$ cat src/rtl/mem_arbiter_pkg.sv
// Shared definitions for the fetch/data memory arbiter: FSM encoding and default sizing.
package mem_arbiter_pkg;

    localparam int unsigned ARB_STARVE_LIMIT = 3;
    localparam int unsigned ARB_ADDR_W       = 32;
    localparam int unsigned ARB_DATA_W       = 32;

    typedef enum logic [1:0] {
        IDLE    = 2'd0,
        IF_BUSY = 2'd1,
        D_BUSY  = 2'd2,
        RESP    = 2'd3
    } arb_state_t;

endpackage

$ cat src/rtl/mem_arbiter_if.sv
// Bundles the fetch port, data port and shared-memory port of the arbiter.
interface mem_arbiter_if import mem_arbiter_pkg::*; #(
    parameter int unsigned ADDR_W = ARB_ADDR_W,
    parameter int unsigned DATA_W = ARB_DATA_W
);
    logic              if_req;
    logic [ADDR_W-1:0] if_addr;
    logic              if_ready;
    logic [DATA_W-1:0] if_rdata;

    logic              d_req;
    logic              d_we;
    logic [ADDR_W-1:0] d_addr;
    logic [DATA_W-1:0] d_wdata;
    logic              d_ready;
    logic [DATA_W-1:0] d_rdata;

    logic              mem_valid;
    logic              mem_we;
    logic [ADDR_W-1:0] mem_addr;
    logic [DATA_W-1:0] mem_wdata;
    logic              mem_ready;
    logic [DATA_W-1:0] mem_rdata;

    // Requesters and the memory, seen from outside the arbiter
    modport master (
        output if_req, if_addr,
        input  if_ready, if_rdata,
        output d_req, d_we, d_addr, d_wdata,
        input  d_ready, d_rdata,
        input  mem_valid, mem_we, mem_addr, mem_wdata,
        output mem_ready, mem_rdata
    );

    // The arbiter's own view
    modport slave (
        input  if_req, if_addr,
        output if_ready, if_rdata,
        input  d_req, d_we, d_addr, d_wdata,
        output d_ready, d_rdata,
        output mem_valid, mem_we, mem_addr, mem_wdata,
        input  mem_ready, mem_rdata
    );

endinterface

$ cat src/rtl/arb_priority.sv
// Grant decision: data normally wins, a waiting fetch wins once it has been starved long enough.
module arb_priority import mem_arbiter_pkg::*; #(
    parameter int unsigned STARVE_LIMIT = ARB_STARVE_LIMIT,
    parameter int unsigned CNT_W        = $clog2(STARVE_LIMIT + 1)
) (
    input  logic             if_req,
    input  logic             d_req,
    input  logic [CNT_W-1:0] starve_cnt,
    output logic             grant_if,
    output logic             grant_d
);

    logic starved;

    assign starved  = (starve_cnt == CNT_W'(STARVE_LIMIT));
    assign grant_if = if_req & (~d_req | starved);
    assign grant_d  = d_req & ~grant_if;

endmodule

$ cat src/rtl/mem_arbiter.sv
// Two-requester arbiter (instruction fetch, data) in front of a single-port memory
// with registered memory request and registered responses.
module mem_arbiter import mem_arbiter_pkg::*; #(
    parameter int unsigned STARVE_LIMIT = ARB_STARVE_LIMIT,
    parameter int unsigned ADDR_W       = ARB_ADDR_W,
    parameter int unsigned DATA_W       = ARB_DATA_W
) (
    input logic          clk,
    input logic          reset,
    mem_arbiter_if.slave bus
);

    localparam int unsigned CNT_W = $clog2(STARVE_LIMIT + 1);

    arb_state_t        state;
    arb_state_t        state_nxt;
    logic [CNT_W-1:0]  starve_cnt;
    logic              grant_if;
    logic              grant_d;

    logic              mem_valid_q;
    logic              mem_we_q;
    logic [ADDR_W-1:0] mem_addr_q;
    logic [DATA_W-1:0] mem_wdata_q;
    logic              if_ready_q;
    logic [DATA_W-1:0] if_rdata_q;
    logic              d_ready_q;
    logic [DATA_W-1:0] d_rdata_q;

    arb_priority #(
        .STARVE_LIMIT (STARVE_LIMIT),
        .CNT_W        (CNT_W)
    ) u_priority (
        .if_req     (bus.if_req),
        .d_req      (bus.d_req),
        .starve_cnt (starve_cnt),
        .grant_if   (grant_if),
        .grant_d    (grant_d)
    );

    always_ff @(posedge clk) begin
        if (reset) begin
            state <= IDLE;
        end else begin
            state <= state_nxt;
        end
    end

    // Requests are only looked at in IDLE; RESP always returns to IDLE after its pulse
    always_comb begin
        state_nxt = state;
        case (state)
            IDLE: begin
                if (grant_if) begin
                    state_nxt = IF_BUSY;
                end else if (grant_d) begin
                    state_nxt = D_BUSY;
                end
            end
            IF_BUSY, D_BUSY: begin
                if (bus.mem_ready) begin
                    state_nxt = RESP;
                end
            end
            RESP:    state_nxt = IDLE;
            default: state_nxt = IDLE;
        endcase
    end

    // Memory request, response capture and starvation bookkeeping
    always_ff @(posedge clk) begin
        if (reset) begin
            mem_valid_q <= 1'b0;
            mem_we_q    <= 1'b0;
            mem_addr_q  <= '0;
            mem_wdata_q <= '0;
            if_ready_q  <= 1'b0;
            if_rdata_q  <= '0;
            d_ready_q   <= 1'b0;
            d_rdata_q   <= '0;
            starve_cnt  <= '0;
        end else begin
            if_ready_q <= 1'b0;
            d_ready_q  <= 1'b0;
            case (state)
                IDLE: begin
                    if (grant_if) begin
                        mem_valid_q <= 1'b1;
                        mem_we_q    <= 1'b0;
                        mem_addr_q  <= bus.if_addr;
                        mem_wdata_q <= '0;
                        starve_cnt  <= '0;
                    end else if (grant_d) begin
                        mem_valid_q <= 1'b1;
                        mem_we_q    <= bus.d_we;
                        mem_addr_q  <= bus.d_addr;
                        mem_wdata_q <= bus.d_wdata;
                        if (bus.if_req && (starve_cnt != CNT_W'(STARVE_LIMIT))) begin
                            starve_cnt <= starve_cnt + CNT_W'(1);
                        end
                    end
                end
                IF_BUSY: begin
                    if (bus.mem_ready) begin
                        mem_valid_q <= 1'b0;
                        if_rdata_q  <= bus.mem_rdata;
                        if_ready_q  <= 1'b1;
                    end
                end
                D_BUSY: begin
                    if (bus.mem_ready) begin
                        mem_valid_q <= 1'b0;
                        d_rdata_q   <= bus.mem_rdata;
                        d_ready_q   <= 1'b1;
                    end
                end
                default: ;
            endcase
        end
    end

    assign bus.mem_valid = mem_valid_q;
    assign bus.mem_we    = mem_we_q;
    assign bus.mem_addr  = mem_addr_q;
    assign bus.mem_wdata = mem_wdata_q;
    assign bus.if_ready  = if_ready_q;
    assign bus.if_rdata  = if_rdata_q;
    assign bus.d_ready   = d_ready_q;
    assign bus.d_rdata   = d_rdata_q;

endmodule

$ cat src/flat_wrapper.sv
// flat-port wrapper written by rule: the top's interface ports become plain ports
module mem_arbiter_flat import mem_arbiter_pkg::*;
#(
    parameter int unsigned STARVE_LIMIT = ARB_STARVE_LIMIT,
    parameter int unsigned ADDR_W       = ARB_ADDR_W,
    parameter int unsigned DATA_W       = ARB_DATA_W
)
  (clk, reset, bus_if_req, bus_if_addr, bus_if_ready, bus_if_rdata, bus_d_req, bus_d_we, bus_d_addr, bus_d_wdata, bus_d_ready, bus_d_rdata, bus_mem_valid, bus_mem_we, bus_mem_addr, bus_mem_wdata, bus_mem_ready, bus_mem_rdata);
  mem_arbiter_if #(.ADDR_W(ADDR_W), .DATA_W(DATA_W)) bus_i ();
  input logic clk;
  input logic reset;
  input wire logic [$bits(bus_i.if_req)-1:0] bus_if_req;
  input wire logic [$bits(bus_i.if_addr)-1:0] bus_if_addr;
  output wire logic [$bits(bus_i.if_ready)-1:0] bus_if_ready;
  output wire logic [$bits(bus_i.if_rdata)-1:0] bus_if_rdata;
  input wire logic [$bits(bus_i.d_req)-1:0] bus_d_req;
  input wire logic [$bits(bus_i.d_we)-1:0] bus_d_we;
  input wire logic [$bits(bus_i.d_addr)-1:0] bus_d_addr;
  input wire logic [$bits(bus_i.d_wdata)-1:0] bus_d_wdata;
  output wire logic [$bits(bus_i.d_ready)-1:0] bus_d_ready;
  output wire logic [$bits(bus_i.d_rdata)-1:0] bus_d_rdata;
  output wire logic [$bits(bus_i.mem_valid)-1:0] bus_mem_valid;
  output wire logic [$bits(bus_i.mem_we)-1:0] bus_mem_we;
  output wire logic [$bits(bus_i.mem_addr)-1:0] bus_mem_addr;
  output wire logic [$bits(bus_i.mem_wdata)-1:0] bus_mem_wdata;
  input wire logic [$bits(bus_i.mem_ready)-1:0] bus_mem_ready;
  input wire logic [$bits(bus_i.mem_rdata)-1:0] bus_mem_rdata;
  assign bus_i.if_req = bus_if_req;
  assign bus_i.if_addr = bus_if_addr;
  assign bus_if_ready = bus_i.if_ready;
  assign bus_if_rdata = bus_i.if_rdata;
  assign bus_i.d_req = bus_d_req;
  assign bus_i.d_we = bus_d_we;
  assign bus_i.d_addr = bus_d_addr;
  assign bus_i.d_wdata = bus_d_wdata;
  assign bus_d_ready = bus_i.d_ready;
  assign bus_d_rdata = bus_i.d_rdata;
  assign bus_mem_valid = bus_i.mem_valid;
  assign bus_mem_we = bus_i.mem_we;
  assign bus_mem_addr = bus_i.mem_addr;
  assign bus_mem_wdata = bus_i.mem_wdata;
  assign bus_i.mem_ready = bus_mem_ready;
  assign bus_i.mem_rdata = bus_mem_rdata;
  mem_arbiter #(.STARVE_LIMIT(STARVE_LIMIT), .ADDR_W(ADDR_W), .DATA_W(DATA_W)) u_core (.clk(clk), .reset(reset), .bus(bus_i));
endmodule
$ cat config.mk
export PLATFORM = ihp-sg13g2
export DESIGN_NAME = mem_arbiter_flat
export DESIGN_NICKNAME = d
export VERILOG_FILES = /design/src/rtl/mem_arbiter_pkg.sv /design/src/rtl/mem_arbiter_if.sv /design/src/rtl/arb_priority.sv /design/src/rtl/mem_arbiter.sv /design/src/flat_wrapper.sv
export SDC_FILE = /design/constraint.sdc
export NUM_CORES = 1
export LEC_CHECK = 0
export BUFFER_PORTS_ARGS = -buffer_cell sg13g2_buf_2
export CORE_UTILIZATION = 55
export CTS_CLUSTER_SIZE = 8
export DETAILED_ROUTE_END_ITERATION = 8
export PLACE_DENSITY = 0.88
export SYNTH_ARGS = -nofsm -noshare
export SYNTH_HDL_FRONTEND = slang
export SYNTH_HIERARCHICAL = 1
export SYNTH_SLANG_ARGS = --single-unit
$ cat constraint.sdc
create_clock -name clk -period 2.7 [get_ports clk]
set_input_delay 0.405 -clock clk [delete_from_list [all_inputs] [get_ports clk]]
set_output_delay 0.405 -clock clk [all_outputs]
set_load 0.02 [all_outputs]
==> results of run 1 <==
-- area by class of cell --
cell class	count	area share [%]
Clock buffer	49	8.95
Clock inverter	8	0.259
Inverter	6	0.194
Multi-Input combinational cell	384	27.3
Sequential cell	136	39.6
Tie cell	136	5.87
Timing Repair Buffer	345	17.8
-- flip-flops by register name, indices dropped and copies added (netlist names) --
register	count
u_core/bus.d_rdata	32
u_core/bus.d_ready	1
u_core/bus.mem_wdata	32
u_core/bus.if_ready	1
u_core/state	2
u_core/starve_cnt	2
u_core/bus.mem_addr	32
u_core/bus.mem_we	1
u_core/bus.mem_valid	1
u_core/bus.if_rdata	32
-- power by group through the flow --
stage | Combinational [W] | Sequential [W] | Clock (W)
final | 0.000674 | 0.00295 | 0.00249
after global routing | 0.000729 | 0.00296 | 0.00261
after CTS | 0.000669 | 0.00295 | 0.00251
after detailed placement | 0.000659 | 0.00297 | 0
after global placement | 0.000648 | 0.00297 | 0
after floorplan | 0.000421 | 0.00303 | 0
-- synth_stat cells --
cell type | number | share of area, %
o21ai_1 | 36 | 2.7
mux2_1 | 96 | 14
buf_1 | 15 | 0.88
nor2b_1 | 65 | 4.8
a21oi_1 | 69 | 5.1
tiehi | 1 | 0.059
dfrbpq_1 | 136 | 54
xnor2_1 | 1 | 0.12
nor2_2 | 2 | 0.18
buf_4 | 4 | 0.47
buf_8 | 13 | 2.5
nand3_1 | 35 | 2.6
nand2_1 | 2 | 0.12
or2_1 | 3 | 0.22
and2_1 | 1 | 0.074
buf_2 | 20 | 1.5
nand2b_1 | 1 | 0.074
nor2_1 | 3 | 0.18
inv_1 | 6 | 0.27
buf_16 | 8 | 2.9
nor3_1 | 34 | 2.5
nand4_1 | 1 | 0.088
a221oi_1 | 2 | 0.24
nor3_2 | 30 | 4.0
nand3b_1 | 3 | 0.31
-- metrics by stage --
step | instance area, um^2 | total power, W
5_1_grt | 16800 | 0.00630
3_5_place_dp | 15300 | 0.00363
4_1_cts | 16800 | 0.00613
3_3_place_gp | 15300 | 0.00361
2_1_floorplan | 13300 | 0.00345
6_report | 16800 | 0.00611
-- worst max-delay path, stage by stage (launching register included) --
cell and delay, ns:
dfrbpq_1 0.22, nand2_1 0.06, a21oi_1 0.26, buf_1 0.27, buf_1 0.20, buf_1 0.25, mux2_1 0.21, nor3_1 0.08
nor3_1 0.06
-- logic make-up (layout without fill, tap and decap cells) --
logic type                Yosys count  count (layout)
buffers and inverters              66             408
and+or+nand+nor                   180             180
other                               1             136
AOI/OAI and AO/OA                 107             107
muxes                              96              96
DFF                               136             136
xor gates and xnor gates            1               1
-- routing by layer --
layer	track usage, %	vias to the layer above	routed length (um)
Metal1	-	2984	-
Metal2	29.8	2513	16100
Metal3	14.9	169	11100
Metal4	0.105	0	900
Metal5	0	-	0
-- worst paths after layout --
check | start | endpoint | slack (ns) | cells after the start
setup / recovery | u_core/starve_cnt[0] | u_core/bus.mem_addr[0] | 0.95 | 8
hold / removal | bus_d_wdata[1] | u_core/bus.mem_wdata[1] | 0.22 | 3
setup reg to reg | u_core/starve_cnt[0] | u_core/bus.mem_addr[0] | 0.95 | 8
hold reg to reg | u_core/bus.mem_addr[8] | u_core/bus.mem_addr[8] | 0.29 | 2
==> impl_metrics.py, run 1 <==
metrics = {
    "run": {
        "drv_cap": 0,
    },
    "power_and_ir_drop": {
        "switching_share_pct": 18.9,
        "p_per_area_nw_per_um2": 364,
        "power.internal_w": 0.00496,
        "peakVddDrop_uv": 5580,
        "leakage_nw": 460,
        "comb_power_share_pct": 11.0,
        "power_frac_clock_pct": 40.7,
        "seqPwrFrac_pct": 48.3,
        "p_sw_w": 0.00115,
    },
    "logic_synthesis": {
        "avgSynthCellArea_um2": 21.0,
        "ys_warn_count": 5,
        "synth_cells": 587,
        "synth_xor_area_share_pct": 0.118,
        "synthSimpleGateAreaFrac_pct": 15.1,
        "muxShareOfSynthArea_pct": 14.1,
        "ys_types": 25,
        "synth_area_um2": 12300,
        "synth-compound-area-share_pct": 7.97,
        "synth_comb_area_leader": "simple AND/OR/NAND/NOR gates",
        "seq_area_frac_synth_pct": 54.1,
        "ys_ff_latch": 136,
    },
    "cts": {
        "cts_tree": "built",
        "cts-root-buf": "buf_8",
        "clkSinkCount": 136,
        "htree_levels": 5,
        "post-cts-setup-buffers": 0,
        "post_cts_resized": 0,
        "clk_latency_ns": 0.36,
        "holdBufCountCts": 0,
        "cts.clk_slew.worst_paths_ns": 0.03,
        "cts_buffer_depth": 3,
        "cts_made_buffers": 49,
    },
    "critical_path": {
        "end_kind": "register",
        "worst_setup_path_start_kind": "register",
        "crit_required_ns": 2.93,
        "path_max_fanout": 8,
        "arrival_ns": 1.98,
        "crit_type": "reg -> reg",
    },
    "global_routing": {
        "grt_pass1_wl_mm": 41.7,
        "grt_max_degree": 17,
        "track_usage_pct": 10.8,
        "antenna_found_initial": 0,
        "grt_pass1_vias": 5780,
        "grt-ovfl-total": 0,
    },
    "routing": {
        "vias_per_cell": 5.33,
        "via_count": 5666,
        "first_pass_iters": 6,
        "wl_mm": 28.2,
        "ant_nets": 0,
        "drtIter0Drc": 336,
        "wire_per_inst_um": 26.5,
        "drc": 0,
    },
    "floorplan": {
        "taps": 0,
        "dieArea_um2": 34100,
        "core-area_um2": 22000,
        "die_x_um": 185,
        "start_util_pct": 56.0,
        "die_h_um": 185,
        "ioPinCount": 266,
        "rows": 39,
    },
    "cells_and_area": {
        "fin_util_pct": 76.4,
        "final_cells": 1064,
        "drive_gt1_share_pct": 32.5,
        "syn_to_final_growth_pct": 36.5,
        "final_cell_mix": "buf_2 (265), dfrbpq_1 (136), tiehi (136)",
        "fill_cells": 901,
        "nNetsFinal": 1192,
        "num_antenna_cells": 0,
        "multi_input_area_um2": 4600,
        "ff_latch_area_um2": 6660,
        "final_common_cell": "buf_2",
    },
    "place": {
        "gp_congestion": 0.569,
        "dp_slack_ns": 0.788,
        "placed_cells": 1007,
        "numPortBuffers": 265,
        "post-dp-hpwl_mm": 22.1,
    },
    "sta": {
        "fmax_mhz": 572,
        "setup_tns_ns": 0,
        "hold_viol_final": 0,
        "hold_ws_ns": 0.224,
        "drv_fanout": 1,
        "relSlewSlack_pct": 87.8,
        "setup_viol": 0,
        "period_minus_slack_ns": 1.75,
        "rsz0062_at_grt": "false",
        "slew_violations": 0,
        "fin_ws_ns": 0.951,
        "min_period_over_period_pct": 64.8,
        "finalClockSkew_ns": 0.00509,
        "worstMarginPinSlew_ns": 0.307,
    },
    "status": {
        "violations": "fanout limit",
        "status": "finished with violations",
    },
    "worst_hold_path": {
        "hold_path_class": "in -> reg",
    },
}
Note: power is estimated with default switching activity, not from simulation.
==> run 2: changes to the inputs <==
CORE_UTILIZATION = 51   (was 55)
PLACE_DENSITY = 0.82   (was 0.88)
clock period = 1.8 ns   (was 2.7 ns; I/O delays follow)
==> run 2 against run 1 <==
The run still ends with fanout limit unresolved. Flip-flop and latch count unchanged. Core utilization shrank 4.3 points. First-iteration DRC count fell by 19%. Largest cell class unchanged. Clock skew up 0.00055 ns. Largest power group unchanged. Non-clock buffer count grew 4. Register-to-register slack got worse by 0.56 ns. Final cell count grew 0.38%. Global-route usage decreased by 0.65 points.
==> impl_metrics.py, run 2 (synthesis gave the netlist of run 1 again) <==
metrics = {
    "status": {
        "status": "finished with violations",
        "violations": "fanout limit",
    },
    "cts": {
        "cts_made_buffers": 49,
        "cts-root-buf": "buf_8",
        "clk_latency_ns": 0.36,
        "clkSinkCount": 136,
        "post-cts-setup-buffers": 0,
        "cts_tree": "built",
        "holdBufCountCts": 0,
        "post_cts_resized": 0,
        "cts.clk_slew.worst_paths_ns": 0.02,
        "cts_buffer_depth": 3,
        "htree_levels": 5,
    },
    "sta": {
        "fmax_mhz": 709,
        "period_minus_slack_ns": 1.41,
        "setup_tns_ns": 0,
        "relSlewSlack_pct": 89.8,
        "finalClockSkew_ns": 0.00564,
        "hold_viol_final": 0,
        "setup_viol": 0,
        "slew_violations": 0,
        "rsz0062_at_grt": "false",
        "worstMarginPinSlew_ns": 0.256,
        "drv_fanout": 1,
        "min_period_over_period_pct": 78.3,
    },
    "critical_path": {
        "arrival_ns": 1.65,
        "r2r_start": "u_core/starve_cnt[0]",
        "reg2reg_depth": 7,
        "crit_required_ns": 2.04,
        "rrSetupSlack_ns": 0.39,
        "crit_type": "reg -> reg",
        "path_max_fanout": 8,
        "end_kind": "register",
        "worst_setup_path_start_kind": "register",
        "worstReg2RegEnd": "u_core/bus.mem_addr[19]",
    },
    "place": {
        "numPortBuffers": 265,
        "gp_congestion": 0.570,
        "post-dp-hpwl_mm": 22.1,
    },
    "worst_hold_path": {
        "whs_endpoint": "u_core/bus.mem_wdata[18]",
        "min_from": "bus_d_wdata[18]",
        "hold_path_class": "in -> reg",
        "holdPathStages": 3,
    },
    "run": {
        "drv_cap": 0,
    },
    "cells_and_area": {
        "drive_gt1_share_pct": 33.6,
        "fin_util_pct": 72.1,
        "final_common_cell": "buf_2",
        "final_cell_mix": "buf_2 (276), dfrbpq_1 (136), tiehi (136)",
        "num_antenna_cells": 0,
        "syn_to_final_growth_pct": 37.2,
        "nNetsFinal": 1196,
    },
    "routing": {
        "vias_per_cell": 5.22,
        "first_pass_iters": 5,
        "ant_nets": 0,
        "wl_mm": 27.9,
        "wire_per_inst_um": 26.1,
        "via_count": 5576,
        "drtIter0Drc": 272,
        "drc": 0,
    },
    "floorplan": {
        "start_util_pct": 52.5,
        "die_h_um": 190,
        "dieArea_um2": 36300,
        "ioPinCount": 266,
        "die_x_um": 190,
        "rows": 40,
        "taps": 0,
        "core-area_um2": 23400,
    },
    "power_and_ir_drop": {
        "p_per_area_nw_per_um2": 542,
        "peakVddDrop_uv": 6430,
        "leakage_nw": 539,
    },
    "global_routing": {
        "grt-ovfl-total": 0,
        "grt_max_degree": 17,
        "grt_pass1_vias": 5998,
        "grt_pass1_wl_mm": 42.0,
        "track_usage_pct": 10.2,
        "antenna_found_initial": 0,
    },
}
run 2: metrics by stage:
stage          power (W)  setup WS [ns]  hold WS, ns  instance area, um^2  std cells
3_3_place_gp     0.00544          0.376        0.279                15300       1011
5_1_grt          0.00946          0.269       0.0522                16900       1068
6_report         0.00916          0.390       0.0801                16900       1068
2_1_floorplan    0.00518          0.686        0.300                13300        722
3_5_place_dp     0.00546          0.298        0.283                15300       1011
4_1_cts          0.00920          0.391       0.0579                16900       1068
run 2: area by class of cell:
class	instances	area, um^2
clock buffers	49	1500
fillers	1056	6550
clock inverters	8	43.5
multi-input cells	384	4600
tie cells	136	987
inverters	6	32.7
flip-flops and latches	136	6660
repair buffers	349	3070
run 2: power by group:
| group | internal, W | switching, W |
|---|---|---|
| logic | 0.000454 | 0.000555 |
| registers | 0.00435 | 0.0000722 |
| clock network | 0.00264 | 0.00108 |
| total | 0.00745 | 0.00171 |
run 2: worst max-delay path by stage:
| stage | startpoint | to | slack, ns |
|---|---|---|---|
| global route | u_core/starve_cnt[0] | u_core/bus.mem_addr[21] | 0.27 |
| global placement | bus_if_req | u_core/bus.mem_addr[16] | 0.38 |
| finish | u_core/starve_cnt[0] | u_core/bus.mem_addr[19] | 0.39 |
| CTS | u_core/starve_cnt[0] | u_core/bus.mem_addr[19] | 0.39 |
| floorplan | bus_if_req | u_core/bus.mem_addr[10] | 0.69 |
| detailed placement | bus_if_req | u_core/bus.mem_addr[22] | 0.30 |
run 2: per-layer routing:
metal	track usage (%)	wire length, um	up-vias
Metal5	0	0	-
Metal4	0.209	536	0
Metal3	15.5	11800	92
Metal2	26.2	15600	2497
Metal1	-	-	2987
run 2: critical path, cell delays in order, from the launching register on:
cell and delay [ns]:
dfrbpq_1 0.22, nand2_1 0.06, a21oi_1 0.19, buf_1 0.22
buf_1 0.26, mux2_1 0.22, nor3_2 0.07, nor3_1 0.05
==> run 3: changes to the inputs <==
clock period = 1.4 ns   (was 1.8 ns; I/O delays follow)
==> run 3 against run 2 <==
The flow still finishes with violations (fanout limit). Count of clock-buffer cells in the layout unchanged. Sequential power up 28%. Hold slack worse by 0.054 ns. Critical path depth unchanged. Cell area up 1.1%. Sequential share of layout area down 0.42 points. Flip-flop and latch count unchanged. Die area unchanged. Clock skew about the same. Final cell count up 0.66%. Non-clock buffer count up 7. Critical path type unchanged. Critical endpoint is now u_core/bus.mem_addr[1]. Largest cell class unchanged.
==> impl_metrics.py, run 3 (synthesis gave the netlist of run 1 again) <==
metrics = {
    "critical_path": {
        "crit_required_ns": 1.64,
        "slowest_delay_ns": 0.21,
        "path_max_fanout": 8,
        "end_kind": "register",
        "crit_chain": "nand2_1 > a21oi_2 > buf_2 > buf_2 > mux2_1 > nor3_1 > nor3_1",
        "crit_path_top_delay_cell": "dfrbpq_1",
        "path_buf_inv": 2,
        "arrival_ns": 1.51,
        "path_delay_family": "buffers and inverters",
        "worst_setup_path_start_kind": "register",
        "crit_type": "reg -> reg",
    },
    "floorplan": {
        "ioPinCount": 266,
        "taps": 0,
        "die_x_um": 190,
        "rows": 40,
        "start_util_pct": 52.5,
        "core-area_um2": 23400,
        "die_h_um": 190,
        "dieArea_um2": 36300,
    },
    "run": {
        "drv_cap": 0,
    },
    "routing": {
        "first_pass_iters": 4,
        "via_count": 5599,
        "wl_mm": 27.9,
        "wire_per_inst_um": 26.0,
        "wl_metal4_um": 506,
        "drtIter0Drc": 263,
        "vias_per_cell": 5.21,
        "ant_nets": 0,
        "wl_metal2_mm": 15.4,
        "wl_metal3_mm": 12.0,
        "drc": 0,
    },
    "cells_and_area": {
        "drive_gt1_share_pct": 34.8,
        "syn_to_final_growth_pct": 38.6,
        "nNetsFinal": 1203,
        "final_cell_mix": "buf_2 (285), dfrbpq_1 (136), tiehi (136)",
        "final_common_cell": "buf_2",
        "num_antenna_cells": 0,
    },
    "status": {
        "violations": "fanout limit",
        "status": "finished with violations",
    },
    "sta": {
        "setup_tns_ns": 0,
        "finalClockSkew_ns": 0.00564,
        "hold_viol_final": 0,
        "drv_fanout": 1,
        "rsz0062_at_grt": "false",
        "period_minus_slack_ns": 1.27,
        "slew_violations": 0,
        "fmax_mhz": 786,
        "worstMarginPinSlew_ns": 0.233,
        "hold_ws_ns": 0.0266,
        "setup_viol": 0,
        "relSlewSlack_pct": 90.7,
        "min_period_over_period_pct": 90.9,
    },
    "global_routing": {
        "grt-ovfl-total": 0,
        "track_usage_pct": 10.2,
        "grt_pass1_wl_mm": 42.1,
        "grt_max_degree": 17,
        "antenna_found_initial": 0,
        "grt_pass1_vias": 6028,
    },
    "cts": {
        "htree_levels": 5,
        "clkSinkCount": 136,
        "cts_buffer_depth": 3,
        "cts.clk_slew.worst_paths_ns": 0.03,
        "cts_tree": "built",
        "clk_latency_ns": 0.36,
        "cts_made_buffers": 49,
        "cts-root-buf": "buf_8",
        "post-cts-setup-buffers": 0,
    },
    "power_and_ir_drop": {
        "p_per_area_nw_per_um2": 691,
        "power.total_w": 0.0118,
        "peakVddDrop_uv": 11200,
        "leakage_nw": 530,
    },
    "place": {
        "gp_congestion": 0.557,
        "numPortBuffers": 265,
        "post-dp-hpwl_mm": 22.0,
    },
    "worst_hold_path": {
        "hold_path_class": "in -> reg",
    },
}
[run 3: changes by cell type in the layout (fill, tap and decap cells not counted), sizes merged]
cell	change
buf	+1
dlygate4sd3	+6
[run 3: path summary, 6_finish.rpt]
kind / start / endpoint / slack [ns] / depth (start not counted)
worst max-delay path: u_core/starve_cnt[0] / u_core/bus.mem_addr[1] / 0.13 / 7
worst min-delay path: bus_d_wdata[31] / u_core/bus.mem_wdata[31] / 0.03 / 3
worst max register to register: u_core/starve_cnt[0] / u_core/bus.mem_addr[1] / 0.13 / 7
worst min register to register: u_core/bus.mem_addr[17] / u_core/bus.mem_addr[17] / 0.29 / 2
[run 3: worst min-delay path: stages]
cell and delay [ns]:
buf_2 0.06, nand3_1 0.03, a21oi_1 0.05
[run 3: timing repair]
action                                 4_1_cts  5_1_grt
gates resized for setup                      0        2
endpoints found under the hold margin        6        0
hold buffers                                 6        0
setup endpoints to repair                    0       14
[run 3: stage by stage]
step	instance area, um^2	worst slack (ns)	instances	util (%)
after floorplan	13300	0.312	722	-
after global placement	15400	0.0815	1012	65.8
after detailed placement	15400	-0.0103	1012	65.8
after CTS	17100	0.0299	1075	72.8
after global routing	17100	0.0418	1075	72.8
final	17100	0.128	1075	72.8
[run 3: report_power, final]
part	switching [W]	internal (W)
registers	0.0000886	0.00560
clock network	0.00139	0.00340
logic	0.000727	0.000604
[run 3: area by class of cell]
cell class / instances / area (um^2)
inverter: 6 / 32.7
tie: 136 / 987
timing repair buffer: 356 / 3240
multi-input combinational: 384 / 4600
sequential: 136 / 6660
clock buffer: 49 / 1500
clock inverter: 8 / 43.5
fill: 1041 / 6370
[run 3: layer usage]
metal	track usage, %	share of wire [%]
Metal2	26.3	55
Metal3	15.4	43
Metal4	0.172	1.8
Metal5	0	0
